File: src/rtl/ov7670_cfg_pkg.sv
// Shared types and constants for the OV7670 register-configuration sequencer.
package ov7670_cfg_pkg;

  typedef enum logic [2:0] {
    IDLE,
    FETCH,
    DECODE,
    SEND,
    WAIT_ACK,
    DELAY,
    FINISH
  } state_t;

  localparam logic [15:0] ROM_END    = 16'hFFFF;
  localparam logic [15:0] ROM_DELAY  = 16'hFFF0;
  localparam int          ROM_ADDR_W = 5;
  localparam logic [ROM_ADDR_W-1:0] ROM_LAST = 5'd31;

  // Bits needed to hold the values 0 .. n-1 (at least one bit).
  function automatic int cnt_width(input int n);
    return (n > 1) ? $clog2(n) : 1;
  endfunction

endpackage

File: src/rtl/ov7670_cfg_delay_timer.sv
// Down-counter for ROM delay markers: load N-1, expire reads high on the cycle the count is 0.
module ov7670_cfg_delay_timer #(
  parameter int CNT_W = 8
) (
  input  logic             clk,
  input  logic             reset,
  input  logic             load,
  input  logic [CNT_W-1:0] load_val,
  output logic             expire
);

  logic [CNT_W-1:0] cnt;

  // NOTE: clocked state uses non-blocking assignments so every register samples pre-edge values.
  always_ff @(posedge clk) begin
    if (reset) begin
      cnt <= '0;
    end else if (load) begin
      cnt <= load_val;
    end else if (cnt != '0) begin
      cnt <= cnt - 1'b1;
    end
  end

  assign expire = (cnt == '0);

endmodule

File: src/rtl/ov7670_config_ctrl.sv
// Walks a 32-entry register ROM and issues SCCB writes, honouring end and delay markers.
// Optional NACK retry with a sticky cfg_err is built only when OV7670_CFG_RETRY_EN is defined.
module ov7670_config_ctrl
  import ov7670_cfg_pkg::*;
#(
  parameter int          CLK_FREQ_HZ = 25_000_000,
  parameter int          DELAY_MS    = 10,
  parameter logic [7:0]  SCCB_ID     = 8'h42,
  parameter int          MAX_RETRY   = 3
) (
  input  logic                  clk,
  input  logic                  reset,
  input  logic                  start,
  output logic [ROM_ADDR_W-1:0] rom_addr,
  input  logic [15:0]           rom_data,
  output logic                  sccb_req,
  output logic [7:0]            sccb_id,
  output logic [7:0]            sccb_reg,
  output logic [7:0]            sccb_val,
  input  logic                  sccb_ready,
  input  logic                  sccb_done,
  input  logic                  sccb_err,
  output logic                  busy,
  output logic                  done,
  output logic                  cfg_err
);

  localparam int DELAY_CYCLES = CLK_FREQ_HZ / 1000 * DELAY_MS;
  localparam int CNT_W        = cnt_width(DELAY_CYCLES);
  localparam logic [CNT_W-1:0] DELAY_LOAD = CNT_W'(DELAY_CYCLES - 1);

  state_t state, state_nxt;
  logic   start_accept;
  logic   advance;
  logic   load_delay;
  logic   delay_expire;
  logic   retry;

  // A start landing on the same cycle as a completion pulse is treated as spurious.
  assign start_accept = start && !sccb_done && (state == IDLE || state == FINISH);
  assign sccb_id      = SCCB_ID;

  ov7670_cfg_delay_timer #(.CNT_W(CNT_W)) u_delay_timer (
    .clk      (clk),
    .reset    (reset),
    .load     (load_delay),
    .load_val (DELAY_LOAD),
    .expire   (delay_expire)
  );

  always_ff @(posedge clk) begin
    if (reset) state <= IDLE;
    else       state <= state_nxt;
  end

  // NOTE: every variable written here gets a default first, so no path infers a latch.
  always_comb begin
    state_nxt  = state;
    advance    = 1'b0;
    load_delay = 1'b0;
    case (state)
      IDLE, FINISH: if (start_accept) state_nxt = FETCH;
      FETCH:        state_nxt = DECODE;
      DECODE: begin
        if (rom_data == ROM_END) begin
          state_nxt = FINISH;
        end else if (rom_data == ROM_DELAY) begin
          load_delay = 1'b1;
          state_nxt  = DELAY;
        end else begin
          state_nxt = SEND;
        end
      end
      SEND:     if (sccb_ready) state_nxt = WAIT_ACK;
      WAIT_ACK: begin
        if (sccb_done) begin
          if (retry) state_nxt = SEND;
          else       advance   = 1'b1;
        end
      end
      DELAY:    if (delay_expire) advance = 1'b1;
      default:  state_nxt = IDLE;
    endcase
    if (advance) state_nxt = (rom_addr == ROM_LAST) ? FINISH : FETCH;
  end

  always_comb begin
    busy     = 1'b0;
    done     = 1'b0;
    sccb_req = 1'b0;
    case (state)
      FETCH, DECODE, WAIT_ACK, DELAY: busy = 1'b1;
      SEND: begin
        busy     = 1'b1;
        sccb_req = 1'b1;
      end
      FINISH:  done = 1'b1;
      default: ;
    endcase
  end

  // rom_addr saturates at the last entry; the run finishes there instead of wrapping.
  always_ff @(posedge clk) begin
    if (reset) begin
      rom_addr <= '0;
      sccb_reg <= '0;
      sccb_val <= '0;
    end else begin
      if (start_accept) begin
        rom_addr <= '0;
      end else if (advance && rom_addr != ROM_LAST) begin
        rom_addr <= rom_addr + 1'b1;
      end
      if (state == DECODE && rom_data != ROM_END && rom_data != ROM_DELAY) begin
        sccb_reg <= rom_data[15:8];
        sccb_val <= rom_data[7:0];
      end
    end
  end

`ifdef OV7670_CFG_RETRY_EN
  localparam int RETRY_W = cnt_width(MAX_RETRY + 1);

  logic [RETRY_W-1:0] retry_cnt;
  logic               nack;
  logic               cfg_err_q;

  assign nack  = (state == WAIT_ACK) && sccb_done && sccb_err;
  assign retry = nack && (retry_cnt < RETRY_W'(MAX_RETRY));

  always_ff @(posedge clk) begin
    if (reset) begin
      retry_cnt <= '0;
      cfg_err_q <= 1'b0;
    end else begin
      if (advance)    retry_cnt <= '0;
      else if (retry) retry_cnt <= retry_cnt + 1'b1;
      if (start_accept)        cfg_err_q <= 1'b0;
      else if (nack && !retry) cfg_err_q <= 1'b1;
    end
  end

  assign cfg_err = cfg_err_q;
`else
  logic unused_sccb_err;

  assign retry           = 1'b0;
  assign cfg_err         = 1'b0;
  assign unused_sccb_err = sccb_err;
`endif

endmodule

File: config.mk
export PLATFORM = asap7
export DESIGN_NAME = ov7670_config_ctrl
export DESIGN_NICKNAME = d
export VERILOG_FILES = /design/src/rtl/ov7670_cfg_pkg.sv /design/src/rtl/ov7670_cfg_delay_timer.sv /design/src/rtl/ov7670_config_ctrl.sv
export SDC_FILE = /design/constraint.sdc
export NUM_CORES = 1
export LEC_CHECK = 0
export BUFFER_PORTS_ARGS = -buffer_cell BUFx4_ASAP7_75t_R
export CORE_ASPECT_RATIO = 0.7
export CORE_UTILIZATION = 45
export CORNER = BC
export CTS_CLUSTER_SIZE = 8
export DETAILED_ROUTE_END_ITERATION = 6
export GPL_TIMING_DRIVEN = 0
export HOLD_SLACK_MARGIN = 15.0
export PLACE_DENSITY = 0.72
export SYNTH_ARGS = -nofsm -noshare
export SYNTH_HDL_FRONTEND = slang
export SYNTH_SLANG_ARGS = --single-unit
File: constraint.sdc
# times in ps, capacitances in fF
create_clock -name clk -period 210 [get_ports clk]
set_clock_uncertainty 10 [all_clocks]
set_input_delay 31.5 -clock clk [delete_from_list [all_inputs] [get_ports clk]]
set_output_delay 31.5 -clock clk [all_outputs]
set_load 1 [all_outputs]
======== Word level (Yosys, flattened, before mapping) ========
Cells that the tools add are included.
word-level totals
  flip-flop bits (word level) ............. 42
  input bits .............................. 22
  output and inout bits ................... 33
  word-level logic and storage cells ...... 58
operators by class
  $add $sub $neg .......................... 2
  eq/ne operators ......................... 15
  muxes and demuxes ....................... 18
  reduce and logical (&&, ||, !) cells .... 17
operator list
  cell                                                   count
  two-way mux 18 bit                                     2
  == test 16 bit, second input constant                  2
  inequality test 16 bit, second input constant          2
  zero test 18 bit                                       1
  two-way mux 3 bit                                      6
  nonzero test 18 bit                                    1
  subtractor 18 x 1 -> 18 bit, second input constant     1
  case mux 3 bit (5 select lines)                        1
  == test 3 bit, second input constant                   3
  two-way mux 1 bit                                      8
  OR reduction 2 bit                                     4
  == test 3 x 2 -> 1 bit, second input constant          2
  inequality test 3 bit, second input constant           2
  adder 5 x 1 -> 5 bit, second input constant            1
  == test 5 bit, second input constant                   1
  logical AND 1 bit                                      5
  inequality test 5 bit, second input constant           1
  OR reduction 5 bit                                     1
  == test 3 x 1 -> 1 bit, second input constant          1
  zero test 3 bit                                        1
  AND reduction 3 bit                                    1
  inequality test 2 x 1 -> 1 bit, second input constant  1
  case mux 1 bit (2 select lines)                        1
  nonzero test 2 bit                                     1
  other kinds (2)                                        2

======== Logic depth before layout (Yosys ltp) ========
Gate-level depths: netlist (run 1).
  depth after elaboration ................. 6
  depth in mapped cells ................... 7
  gate-level depth less buffers ........... 6

======== Modules after synthesis ========
A second synthesis (run 1) with hierarchy kept.
second synthesis, totals
  cells, all modules ...................... 266
  area total of the unflattened synthesis .. 34.234 um^2
modules (own cells, without submodules)
  module                  instances  cells an instance  area each (um^2)  sequential area each (um^2)
  ov7670_config_ctrl      1          163                19.275            6.998
  ov7670_cfg_delay_timer  1          103                14.959            5.249

======== Worst setup path before layout (run 1) ========
OpenSTA, ideal clock, no wires.
  kind .................................... register to register
  start point ............................. register u_delay_timer.cnt[5]
  end point ............................... register u_delay_timer.cnt[13]
  library setup time ...................... 15.0 ps
  data arrival time ....................... 191.9 ps
  required time ........................... 185.0 ps
  slack ................................... -6.9 ps
  cell stages (with the launch flop) ...... 7
  path buffers ............................ 0
  period minus slack after synthesis ...... 216.9 ps
  cell sequence ........................... DFFHQNx1 > AND5x2 > AND3x1 > AND4x2 > AND4x1 > XNOR2x2 > AND2x2
on the way
  word-level cells in the longest chain between the ends .. 1
  elaborated cells on any way between the ends .. 2
  those cells by class .................... 1 x add/sub; 1 x reduce/logical
ends and longest elaborated chain
  element                                                                    line                                                        text
  start, declared                                                            ov7670_cfg_delay_timer.sv:12                                logic [CNT_W-1:0] cnt;
  start signal, assigned                                                     ov7670_cfg_delay_timer.sv:19                                cnt <= load_val;
  start signal, assigned                                                     ov7670_cfg_delay_timer.sv:21                                cnt <= cnt - 1'b1;
  subtractor 18 x 1 -> 18 bit / nonzero test 18 bit (equally long branches)  ov7670_cfg_delay_timer.sv:21, ov7670_cfg_delay_timer.sv:20
Parallel ways exist; a longest one is shown, timed or not.
A chain may end at the register's enable or synchronous reset.

======== Final worst setup path (run 1) ========
  start point ............................. register u_delay_timer.cnt[4]
  end point ............................... register u_delay_timer.cnt[13]
Same word-level chain as after synthesis.

==> results of run 1 <==
timing repair:
action | 4_1_cts | 5_1_grt
gates resized for setup | 4 | 6
setup buffers | 16 | 0
endpoints found under the hold margin | 21 | 1
pin swaps | 7 | 3
hold buffers | 19 | 1
setup endpoints to repair | 26 | 21
where the power goes:
group	leakage (uW)	internal, uW	switching, uW
Sequential	0.00686	477	63.5
Clock	0.000723	99.5	101
Combinational	0.0210	597	398
cell usage after synthesis:
cell	number	area, sq um
AOI22x1	1	0.146
AO22x1	1	0.131
AOI211x1	1	0.175
OA21x2	10	1.02
XNOR2x1	1	0.175
TIEHIx1	1	0.0437
DFFHQNx1	42	12.2
NOR2x1	5	0.437
AND5x2	2	0.583
INVx2	1	0.0583
AND3x2	1	0.102
XNOR2x2	10	1.60
BUFx2	16	1.17
OR4x2	1	0.117
NAND2x1	28	2.45
OR3x1	8	0.700
OR4x1	3	0.306
BUFx3	2	0.175
XOR2x2	1	0.160
AND2x2	17	1.49
OAI21x1	1	0.117
TIELOx1	1	0.0437
INVx1	31	1.36
AND4x2	4	0.467
AO32x1	2	0.233
AND4x1	6	0.612
AO21x1	5	0.437
AOI21x1	7	0.816
OR5x1	1	0.117
OA211x2	21	2.45
AND5x1	1	0.117
AND3x1	14	1.22
NAND3x1	1	0.160
cells by family (layout without fill, tap and decap cells):
logic type                Yosys count  in the layout  share of synthesized area
AOI/OAI and AO/OA                  49             49                      0.176
xor gates and xnor gates           12             12                     0.0617
buffers and inverters              50            137                     0.0877
DFF                                42             42                      0.390
other                               2              9                    0.00278
and+or+nand+nor                    92             92                      0.282
path summary, 6_finish.rpt:
kind	from	to	slack, ps
setup / recovery	u_delay_timer.cnt[4]	u_delay_timer.cnt[13]	-2
hold / removal	rom_data[12]	sccb_reg[4]	17
setup reg to reg	u_delay_timer.cnt[4]	u_delay_timer.cnt[13]	-2
hold reg to reg	rom_addr[4]	rom_addr[4]	39
final cells by class:
type,instances,share of cell area
multi-input cells,153,0.396
flip-flops and latches,42,0.294
repair buffers,79,0.175
plain buffers,18,0.0350
well taps,50,0.0350
inverters,32,0.0343
clock buffers,7,0.0199
tie cells,9,0.00944
clock inverters,1,0.00175
worst max-delay path, stage by stage (launching register included):
cell      delay [ps]
DFFHQNx1          46
AND5x2            35
AND3x4            22
AND4x2            31
AND4x1            25
XNOR2x2           21
AND2x2            14
metrics by stage:
stage / std cells / cell area, sq um
3_3_place_gp: 347 / 37.6
3_5_place_dp: 347 / 37.6
4_1_cts: 390 / 41.5
5_1_grt: 391 / 41.7
2_1_floorplan: 254 / 31.7
6_report: 391 / 41.7
layer usage:
metal | up-vias | track usage | part of all wire
M1 | 1005 | - | -
M2 | 1242 | 0.175 | 0.46
M3 | 111 | 0.119 | 0.40
M4 | 29 | 0.0343 | 0.096
M5 | 0 | 0.0261 | 0.038
M6 | 0 | 0 | 0
M7 | - | 0 | 0
==> impl_metrics.sql, run 1 <==
INSERT INTO impl_metrics (metric_group, metric, value, unit) VALUES
('die', 'floorplan.die.width', '12.0', 'um'),
('global_route', 'first_global_vias', '2300', ''),
('detailed_routing', 'wl_m2', '279', 'um'),
('final_layout', 'antennaDiodeCount', '0', ''),
('final_layout', 'seqCellArea', '12.2', 'sq um'),
('timing', 'tightestPinTransition', '41.4', 'ps'),
('detailed_routing', 'drt-wirelength-per-cell', '1.54', 'um'),
('die', 'fp.coreArea', '67.1', 'sq um'),
('die', 'floorplan.io_pins', '55', ''),
('die', 'floorplan.die.height', '8.99', 'um'),
('die', 'placementRows', '25', ''),
('clock_tree', 'cts_buffers', '5', ''),
('critical_path', 'worstPathArrival', '235', 'ps'),
('final_layout', 'multiInputGateArea', '16.5', 'sq um'),
('timing', 'timing.fmax', '4720', 'MHz'),
('synthesis', 'ys_warn_count', '1', ''),
('detailed_routing', 'routed-wl-m3', '240', 'um'),
('place', 'dp.final_hpwl', '430', 'um'),
('synthesis', 'netlist_instances', '247', ''),
('run_status', 'failed_checks', 'setup timing', ''),
('die', 'die_area', '108', 'sq um'),
('die', 'start_util', '0.469', ''),
('flow_run', 'max_cap_viol_count', '0', ''),
('critical_path', 'worstSetupPathType', 'flip-flop to flip-flop', ''),
('critical_path', 'type_of_element_launching_the_critical_path', 'flip-flop', ''),
('critical_path', 'endpoint_type_of_the_worst_setup_path', 'flip-flop', ''),
('detailed_routing', 'wl_m4', '58', 'um'),
('detailed_routing', 'post_drt_via_cell_ratio', '6.10', ''),
('hold_path', 'min_delay_path_depth', '3', ''),
('detailed_routing', 'drtIter0Drc', '61', ''),
('synthesis', 'ys_ff_latch', '42', ''),
('final_layout', 'final_core_utilization', '0.622', ''),
('clock_tree', 'cts.reportedPaths.clkPinSlew', '28', 'ps'),
('final_layout', 'largest_register_ff_count', '18', ''),
('synthesis', 'syn_area', '31.4', 'sq um'),
('timing', 'final.period_utilization', '1.01', ''),
('final_layout', 'most_frequent_standard_cell_in_the_layout_excluding_fill_and_tap_cells', 'BUFx4', ''),
('power_and_ir_drop', 'vdd.ir_drop.worst', '0.0115', 'V'),
('timing', 'drv_slew', '0', ''),
('place', 'pre_cts_slack', '-15.1', 'ps'),
('place', 'gpl.final_weighted_congestion', '0.542', ''),
('final_layout', 'area.growth.synth_to_final', '32.6', '%'),
('timing', 'crit_path_setup_slack_layout', '-1.77', 'ps'),
('detailed_routing', 'postRouteWirelength', '602', 'um'),
('detailed_routing', 'first_pass_iters', '2', ''),
('detailed_routing', 'dr_total_vias', '2387', ''),
('clock_tree', 'tritoncts', 'done', ''),
('global_route', 'gr-usage-all-layers', '0.0721', ''),
('synthesis', 'ys_seq_area_frac', '0.390', ''),
('critical_path', 'worst_ep_required_time', '233', 'ps'),
('critical_path', 'worstPathMaxFanout', '6', ''),
('final_layout', 'filler_cell_count', '353', ''),
('power_and_ir_drop', 'design_power_total', '1740', 'uW'),
('clock_tree', 'insertion_delay', '40', 'ps'),
('timing', 'worst_hold_margin', '16.6', 'ps'),
('global_route', 'grt_first_pass_wirelength', '1010', 'um'),
('final_layout', 'finish.net_count', '362', ''),
('detailed_routing', 'ant_nets', '0', ''),
('global_route', 'pin_count_of_the_biggest_net_entering_global_routing', '14', ''),
('final_layout', 'layout-drive-gt1-share', '0.519', ''),
('timing', 'setup_tns', '-1.77', 'ps'),
('power_and_ir_drop', 'leakage_power_figure', '0.0286', 'uW'),
('timing', 'worst_slew_margin_rel', '0.871', ''),
('global_route', 'grt_remaining_overflow', '0', ''),
('clock_tree', 'clock_sinks', '42', ''),
('place', 'place.port_buffers', '43', ''),
('clock_tree', 'cts_htree_levels', '2', ''),
('run_status', 'run_status', 'finished, violations left', ''),
('synthesis', 'synth_cell_type_count', '33', ''),
('hold_path', 'worstHoldPathType', 'input port to flip-flop', ''),
('timing', 'rsz_0062_raised_after_global_routing', 'true', ''),
('clock_tree', 'cts.root.buffer_cell', 'BUFx2', ''),
('final_layout', 'layout_common_cells', 'BUFx4 (43), DFFHQNx1 (42), BUFx2 (39), INVx1 (30), NAND2x1 (28)', ''),
('power_and_ir_drop', 'power_per_cell_area', '41600', 'mW/mm^2'),
('clock_tree', 'cts_buffer_depth', '2', ''),
('timing', 'finalSetupViolations', '1', ''),
('synthesis', 'syn_area_per_cell', '0.127', 'sq um'),
('detailed_routing', 'drc', '0', ''),
('timing', 'finalHoldViolations', '0', ''),
('critical_path', 'worstRegToRegCells', '6', ''),
('timing', 'post-route-min-period', '212', 'ps');
No activity file was read; power rests on OpenSTA's default activity.
==> run 2: changes to the inputs <==
--- a/config.mk
+++ b/config.mk
@@ -7,13 +7,13 @@
 export LEC_CHECK = 0
 export BUFFER_PORTS_ARGS = -buffer_cell BUFx4_ASAP7_75t_R
 export CORE_ASPECT_RATIO = 0.7
-export CORE_UTILIZATION = 45
+export CORE_UTILIZATION = 49
 export CORNER = BC
 export CTS_CLUSTER_SIZE = 8
 export DETAILED_ROUTE_END_ITERATION = 6
 export GPL_TIMING_DRIVEN = 0
 export HOLD_SLACK_MARGIN = 15.0
-export PLACE_DENSITY = 0.72
+export PLACE_DENSITY = 0.77
 export SYNTH_ARGS = -nofsm -noshare
 export SYNTH_HDL_FRONTEND = slang
 export SYNTH_SLANG_ARGS = --single-unit
==> constraint.sdc (replaced) <==
# times in ps, capacitances in fF
create_clock -name clk -period 190 [get_ports clk]
set_clock_uncertainty 10 [all_clocks]
set_input_delay 28.5 -clock clk [delete_from_list [all_inputs] [get_ports clk]]
set_output_delay 28.5 -clock clk [all_outputs]
set_load 1 [all_outputs]
==> impl_metrics.sql, run 2 (synthesis gave the netlist of run 1 again) <==
INSERT INTO impl_metrics (metric_group, metric, value, unit) VALUES
('run_status', 'run_status', 'finished, violations left', ''),
('run_status', 'failed_checks', 'setup timing', ''),
('critical_path', 'timing.critical_path.depth', '6', ''),
('clock_tree', 'cts.root.buffer_cell', 'BUFx2', ''),
('timing', 'post-route-min-period', '216', 'ps'),
('clock_tree', 'cts.reportedPaths.clkPinSlew', '28', 'ps'),
('timing', 'worst_slew_margin_rel', '0.865', ''),
('power_and_ir_drop', 'leakage_power_figure', '0.0320', 'uW'),
('die', 'fp.coreArea', '61.6', 'sq um'),
('critical_path', 'path_cells', 'AND5x2 > AND3x1 > AND4x2 > AND4x1 > XNOR2x2 > AND2x2', ''),
('critical_path', 'critPathTopFamily', 'simple AND/OR/NAND/NOR gates', ''),
('detailed_routing', 'postRouteWirelength', '681', 'um'),
('critical_path', 'worst_ep_required_time', '213', 'ps'),
('critical_path', 'critPathBufInv', '0', ''),
('clock_tree', 'cts_htree_levels', '2', ''),
('detailed_routing', 'dr_total_vias', '2602', ''),
('timing', 'finalHoldViolations', '0', ''),
('timing', 'tightestPinTransition', '43.1', 'ps'),
('detailed_routing', 'drt-wirelength-per-cell', '1.64', 'um'),
('final_layout', 'antennaDiodeCount', '0', ''),
('detailed_routing', 'drtIter0Drc', '33', ''),
('timing', 'rsz_0062_raised_after_global_routing', 'true', ''),
('die', 'floorplan.die.height', '8.70', 'um'),
('critical_path', 'worstRegToRegCells', '6', ''),
('timing', 'final.period_utilization', '1.14', ''),
('power_and_ir_drop', 'vdd.ir_drop.worst', '0.0144', 'V'),
('detailed_routing', 'ant_nets', '0', ''),
('global_route', 'grt_remaining_overflow', '0', ''),
('global_route', 'gr-usage-all-layers', '0.0832', ''),
('clock_tree', 'cts_buffer_depth', '2', ''),
('clock_tree', 'insertion_delay', '41', 'ps'),
('final_layout', 'largest_register_ff_count', '18', ''),
('die', 'die_area', '101', 'sq um'),
('final_layout', 'multiInputGateArea', '17.0', 'sq um'),
('final_layout', 'finish.net_count', '388', ''),
('critical_path', 'worstSetupPathType', 'flip-flop to flip-flop', ''),
('die', 'placementRows', '24', ''),
('final_layout', 'most_frequent_standard_cell_in_the_layout_excluding_fill_and_tap_cells', 'BUFx2', ''),
('power_and_ir_drop', 'power_per_cell_area', '46800', 'mW/mm^2'),
('final_layout', 'area.growth.synth_to_final', '42.8', '%'),
('place', 'place.port_buffers', '43', ''),
('clock_tree', 'clock_sinks', '42', ''),
('detailed_routing', 'wl_m2', '274', 'um'),
('die', 'floorplan.die.width', '11.6', 'um'),
('hold_path', 'min_delay_path_depth', '4', ''),
('die', 'floorplan.io_pins', '55', ''),
('clock_tree', 'tritoncts', 'done', ''),
('timing', 'drv_slew', '0', ''),
('critical_path', 'worstPathMaxFanout', '6', ''),
('timing', 'setup_tns', '-367', 'ps'),
('timing', 'timing.fmax', '4620', 'MHz'),
('final_layout', 'final_core_utilization', '0.729', ''),
('critical_path', 'type_of_element_launching_the_critical_path', 'flip-flop', ''),
('place', 'gpl.final_weighted_congestion', '0.530', ''),
('timing', 'crit_path_setup_slack_layout', '-26.3', 'ps'),
('critical_path', 'critical-path-max-stage-delay', '46', 'ps'),
('final_layout', 'seqCellArea', '12.2', 'sq um'),
('global_route', 'pin_count_of_the_biggest_net_entering_global_routing', '14', ''),
('detailed_routing', 'dr.max_layer_used', 'M5', ''),
('detailed_routing', 'wl_m4', '73', 'um'),
('timing', 'worst_hold_margin', '19.0', 'ps'),
('timing', 'finalSetupViolations', '28', ''),
('critical_path', 'endpoint_type_of_the_worst_setup_path', 'flip-flop', ''),
('detailed_routing', 'post_drt_via_cell_ratio', '6.27', ''),
('global_route', 'grt_first_pass_wirelength', '1100', 'um'),
('detailed_routing', 'first_pass_iters', '3', ''),
('final_layout', 'layout-drive-gt1-share', '0.572', ''),
('detailed_routing', 'drc', '0', ''),
('final_layout', 'filler_cell_count', '298', ''),
('hold_path', 'worstHoldPathType', 'input port to flip-flop', ''),
('flow_run', 'max_cap_viol_count', '0', ''),
('detailed_routing', 'routed-wl-m3', '314', 'um'),
('critical_path', 'critPathSlowestCell', 'DFFHQNx1', ''),
('die', 'start_util', '0.510', ''),
('place', 'dp.final_hpwl', '446', 'um'),
('global_route', 'first_global_vias', '2447', ''),
('critical_path', 'worstPathArrival', '240', 'ps'),
('clock_tree', 'cts_buffers', '5', ''),
('final_layout', 'layout_common_cells', 'BUFx2 (54), DFFHQNx1 (42), BUFx4 (41), INVx1 (29), NAND2x1 (24)', '');
run 2: cell count changes in the layout (fill, tap and decap cells not counted), sizes merged:
cell | previous run | this run
BUF | 104 | 130
run 2: what timing repair did:
item | in CTS | in global routing
gates cloned | 1 | 1
hold endpoints to repair | 21 | 0
hold buffers | 34 | 0
resized for setup | 13 | 18
setup endpoints to repair | 35 | 39
pin swaps | 10 | 15
setup buffers | 16 | 10
run 2: through the flow:
step	setup WS, ps	std cells	total power [uW]	cell area (sq um)
3_3_place_gp	-33.0	345	1590	37.8
3_5_place_dp	-33.2	345	1590	37.8
4_1_cts	-25.6	404	1960	43.0
5_1_grt	-29.6	415	2160	44.9
2_1_floorplan	-26.9	254	1430	32.0
6_report	-26.3	415	2100	44.9
run 2: final timing paths:
path	start	to	slack, ps
setup reg to reg	u_delay_timer.cnt[2]	u_delay_timer.cnt[13]	-26
setup / recovery	u_delay_timer.cnt[2]	u_delay_timer.cnt[13]	-26
hold / removal	reset	state[1]	19
hold reg to reg	u_delay_timer.cnt[17]	u_delay_timer.cnt[17]	38
run 2: routing by layer:
layer	GRT usage	vias up
M5	0.0246	0
M6	0	0
M4	0.0372	29
M7	0	-
M3	0.157	154
M2	0.188	1364
M1	-	1055
run 2: layout make-up:
type | count | area share
buffer | 18 | 0.0373
clock buffer | 7 | 0.0149
clock inverter | 1 | 0.00227
inverter | 32 | 0.0344
multi-input combinational | 153 | 0.378
sequential | 42 | 0.273
tap | 48 | 0.0312
tie | 9 | 0.00877
timing repair buffer | 105 | 0.220
run 2: report_power, final:
part / internal, uW / switching [uW] / total (uW)
clock network: 82.8 / 118 / 201
registers: 527 / 84.6 / 612
logic: 799 / 490 / 1290
total: 1410 / 693 / 2100
run 2: worst reg2reg max path, stage delays in order (launching register included):
cell and delay [ps]:
DFFHQNx1 46, AND5x2 34, AND3x1 24, AND4x2 34
AND4x1 26, XNOR2x2 22, AND2x2 14
==> run 3: changes to the inputs <==
--- a/config.mk
+++ b/config.mk
@@ -7,6 +7,7 @@
 export LEC_CHECK = 0
 export BUFFER_PORTS_ARGS = -buffer_cell BUFx4_ASAP7_75t_R
 export CORE_ASPECT_RATIO = 0.7
+export CORE_MARGIN = 1.5
 export CORE_UTILIZATION = 49
 export CORNER = BC
 export CTS_CLUSTER_SIZE = 8
==> impl_metrics.sql, run 3 (synthesis gave the netlist of run 1 again) <==
INSERT INTO impl_metrics (metric_group, metric, value, unit) VALUES
('run_status', 'run_status', 'finished, violations left', ''),
('run_status', 'failed_checks', 'setup timing', ''),
('final_layout', 'final_core_utilization', '0.724', ''),
('hold_path', 'min-delay-start', 'reset', ''),
('critical_path', 'worstReg2RegStart', 'u_delay_timer.cnt[11]', ''),
('hold_path', 'holdPathEnd', 'u_delay_timer.cnt[0]', ''),
('power_and_ir_drop', 'design_power_total', '2120', 'uW'),
('place', 'post-place-cells', '345', ''),
('critical_path', 'path_cells', 'AND4x2 > AND5x2 > AOI21x1 > OR4x1 > NAND2x1 > AND3x2', ''),
('power_and_ir_drop', 'leakage_power_figure', '0.0316', 'uW'),
('final_layout', 'largest_register_ff_count', '18', ''),
('critical_path', 'timing.reg2reg.setup_slack', '-23', 'ps'),
('place', 'placedInstanceArea', '37.8', 'sq um'),
('die', 'floorplan.die.width', '12.6', 'um'),
('place', 'gpl.final_weighted_congestion', '0.537', ''),
('timing', 'post-route-min-period', '213', 'ps'),
('critical_path', 'type_of_element_launching_the_critical_path', 'flip-flop', ''),
('timing', 'final.period_utilization', '1.12', ''),
('final_layout', 'layout-drive-gt1-share', '0.572', ''),
('final_layout', 'antennaDiodeCount', '0', ''),
('die', 'placementRows', '24', ''),
('detailed_routing', 'ant_nets', '0', ''),
('place', 'dp.final_hpwl', '463', 'um'),
('timing', 'tightestPinTransition', '43.1', 'ps'),
('critical_path', 'critical-path-max-stage-delay', '50', 'ps'),
('critical_path', 'critPathBufInv', '0', ''),
('timing', 'finalHoldViolations', '0', ''),
('detailed_routing', 'wl_m2', '292', 'um'),
('detailed_routing', 'routed-wl-m3', '331', 'um'),
('die', 'floorplan.io_pins', '55', ''),
('clock_tree', 'tritoncts', 'done', ''),
('final_layout', 'filler_cell_count', '317', ''),
('hold_path', 'worstHoldPathType', 'input port to flip-flop', ''),
('final_layout', 'finish.net_count', '395', ''),
('critical_path', 'critPathSlowestCell', 'DFFHQNx1', ''),
('critical_path', 'timing.critical_path.depth', '6', ''),
('clock_tree', 'cts.root.buffer_cell', 'BUFx2', ''),
('timing', 'worst_slew_margin_rel', '0.865', ''),
('power_and_ir_drop', 'power_per_cell_area', '47200', 'mW/mm^2'),
('timing', 'setup_tns', '-269', 'ps'),
('critical_path', 'critPathTopFamily', 'simple AND/OR/NAND/NOR gates', ''),
('clock_tree', 'cts_buffer_depth', '2', ''),
('die', 'die_area', '122', 'sq um'),
('global_route', 'gr-usage-all-layers', '0.0688', ''),
('critical_path', 'worstRegToRegCells', '6', ''),
('detailed_routing', 'drc', '0', ''),
('clock_tree', 'insertion_delay', '41', 'ps'),
('timing', 'rsz_0062_raised_after_global_routing', 'true', ''),
('detailed_routing', 'wl_m4', '89', 'um'),
('flow_run', 'max_cap_viol_count', '0', ''),
('critical_path', 'worst_ep_required_time', '212', 'ps'),
('timing', 'drv_slew', '0', ''),
('clock_tree', 'clock_sinks', '42', ''),
('global_route', 'pin_count_of_the_biggest_net_entering_global_routing', '13', ''),
('critical_path', 'worstPathMaxFanout', '5', ''),
('hold_path', 'min_delay_path_depth', '4', ''),
('final_layout', 'most_frequent_standard_cell_in_the_layout_excluding_fill_and_tap_cells', 'BUFx2', ''),
('clock_tree', 'cts.reportedPaths.clkPinSlew', '28', 'ps'),
('detailed_routing', 'postRouteWirelength', '734', 'um'),
('detailed_routing', 'drtIter0Drc', '77', ''),
('die', 'floorplan.die.height', '9.70', 'um'),
('timing', 'finalSetupViolations', '21', ''),
('detailed_routing', 'first_pass_iters', '2', ''),
('critical_path', 'worstSetupPathType', 'flip-flop to flip-flop', ''),
('clock_tree', 'cts_buffers', '5', ''),
('global_route', 'grt_remaining_overflow', '0', ''),
('die', 'fp.coreArea', '61.9', 'sq um'),
('global_route', 'first_global_vias', '2376', ''),
('final_layout', 'area.growth.synth_to_final', '42.7', '%'),
('place', 'place.port_buffers', '43', ''),
('final_layout', 'final_design_area_no_fill', '44.8', 'sq um'),
('detailed_routing', 'post_drt_via_cell_ratio', '6.35', ''),
('critical_path', 'reg2reg_to', 'rom_addr[3]', ''),
('final_layout', 'layout_common_cells', 'BUFx2 (54), DFFHQNx1 (42), BUFx4 (41), BUFx3 (32), INVx1 (29)', ''),
('power_and_ir_drop', 'vdd.ir_drop.worst', '0.0110', 'V'),
('die', 'start_util', '0.508', ''),
('timing', 'timing.fmax', '4690', 'MHz'),
('detailed_routing', 'drt-wirelength-per-cell', '1.74', 'um'),
('global_route', 'grt_first_pass_wirelength', '1120', 'um'),
('critical_path', 'endpoint_type_of_the_worst_setup_path', 'flip-flop', ''),
('timing', 'crit_path_setup_slack_layout', '-23.2', 'ps'),
('clock_tree', 'cts_htree_levels', '2', ''),
('detailed_routing', 'dr_total_vias', '2681', ''),
('critical_path', 'worstPathArrival', '235', 'ps'),
('final_layout', 'finish.cell_count_without_fillers', '422', '');
## run 3: per-layer routing
metal,part of all wire,GRT usage,vias up
M4,0.12,0.0312,25
M6,0,0,0
M2,0.40,0.162,1376
M5,0.027,0.0215,0
M7,0,0,-
M1,-,-,1069
M3,0.45,0.122,211
## run 3: how the worst max path moves through the flow
stage	from	end	slack (ps)
2_1_floorplan	u_delay_timer.cnt[5]	u_delay_timer.cnt[13]	-27
3_3_place_gp	u_delay_timer.cnt[2]	u_delay_timer.cnt[13]	-33
3_5_place_dp	u_delay_timer.cnt[2]	u_delay_timer.cnt[13]	-33
4_1_cts	u_delay_timer.cnt[10]	rom_addr[3]	-26
5_1_grt	u_delay_timer.cnt[11]	rom_addr[3]	-26
6_report	u_delay_timer.cnt[11]	rom_addr[3]	-23
## run 3: power by group
| part | internal, uW | switching (uW) | leakage [uW] |
|---|---|---|---|
| registers | 527 | 82.3 | 0.00686 |
| logic | 807 | 501 | 0.0242 |
| clock network | 90.5 | 109 | 0.000576 |
## run 3: timing repair
item	CTS	global route
gates resized for setup	7	14
endpoints found under the setup margin	34	41
setup buffers	20	14
pin swaps	15	12
hold buffers	32	2
endpoints found under the hold margin	21	2
cloned	1	1
## run 3: final cells by class
class	count	area [sq um]	area share
flip-flops and latches	42	12.2	0.273
well taps	48	1.40	0.0312
inverters	32	1.53	0.0341
plain buffers	17	1.53	0.0341
repair buffers	113	10.2	0.227
clock buffers	8	0.787	0.0176
tie cells	9	0.394	0.00878
multi-input cells	153	16.8	0.374
## run 3: through the flow
step	setup WS (ps)	hold slack [ps]
global route	-26.0	17.4
floorplan	-26.9	29.6
finish	-23.2	18.0
CTS	-26.5	15.1
detailed placement	-33.5	37.4
global placement	-33.4	36.8
## run 3: worst min-delay path, delay by kind of cell
kind            cells  cell delay, ps
buf+inv             3              46
compound gates      1               7
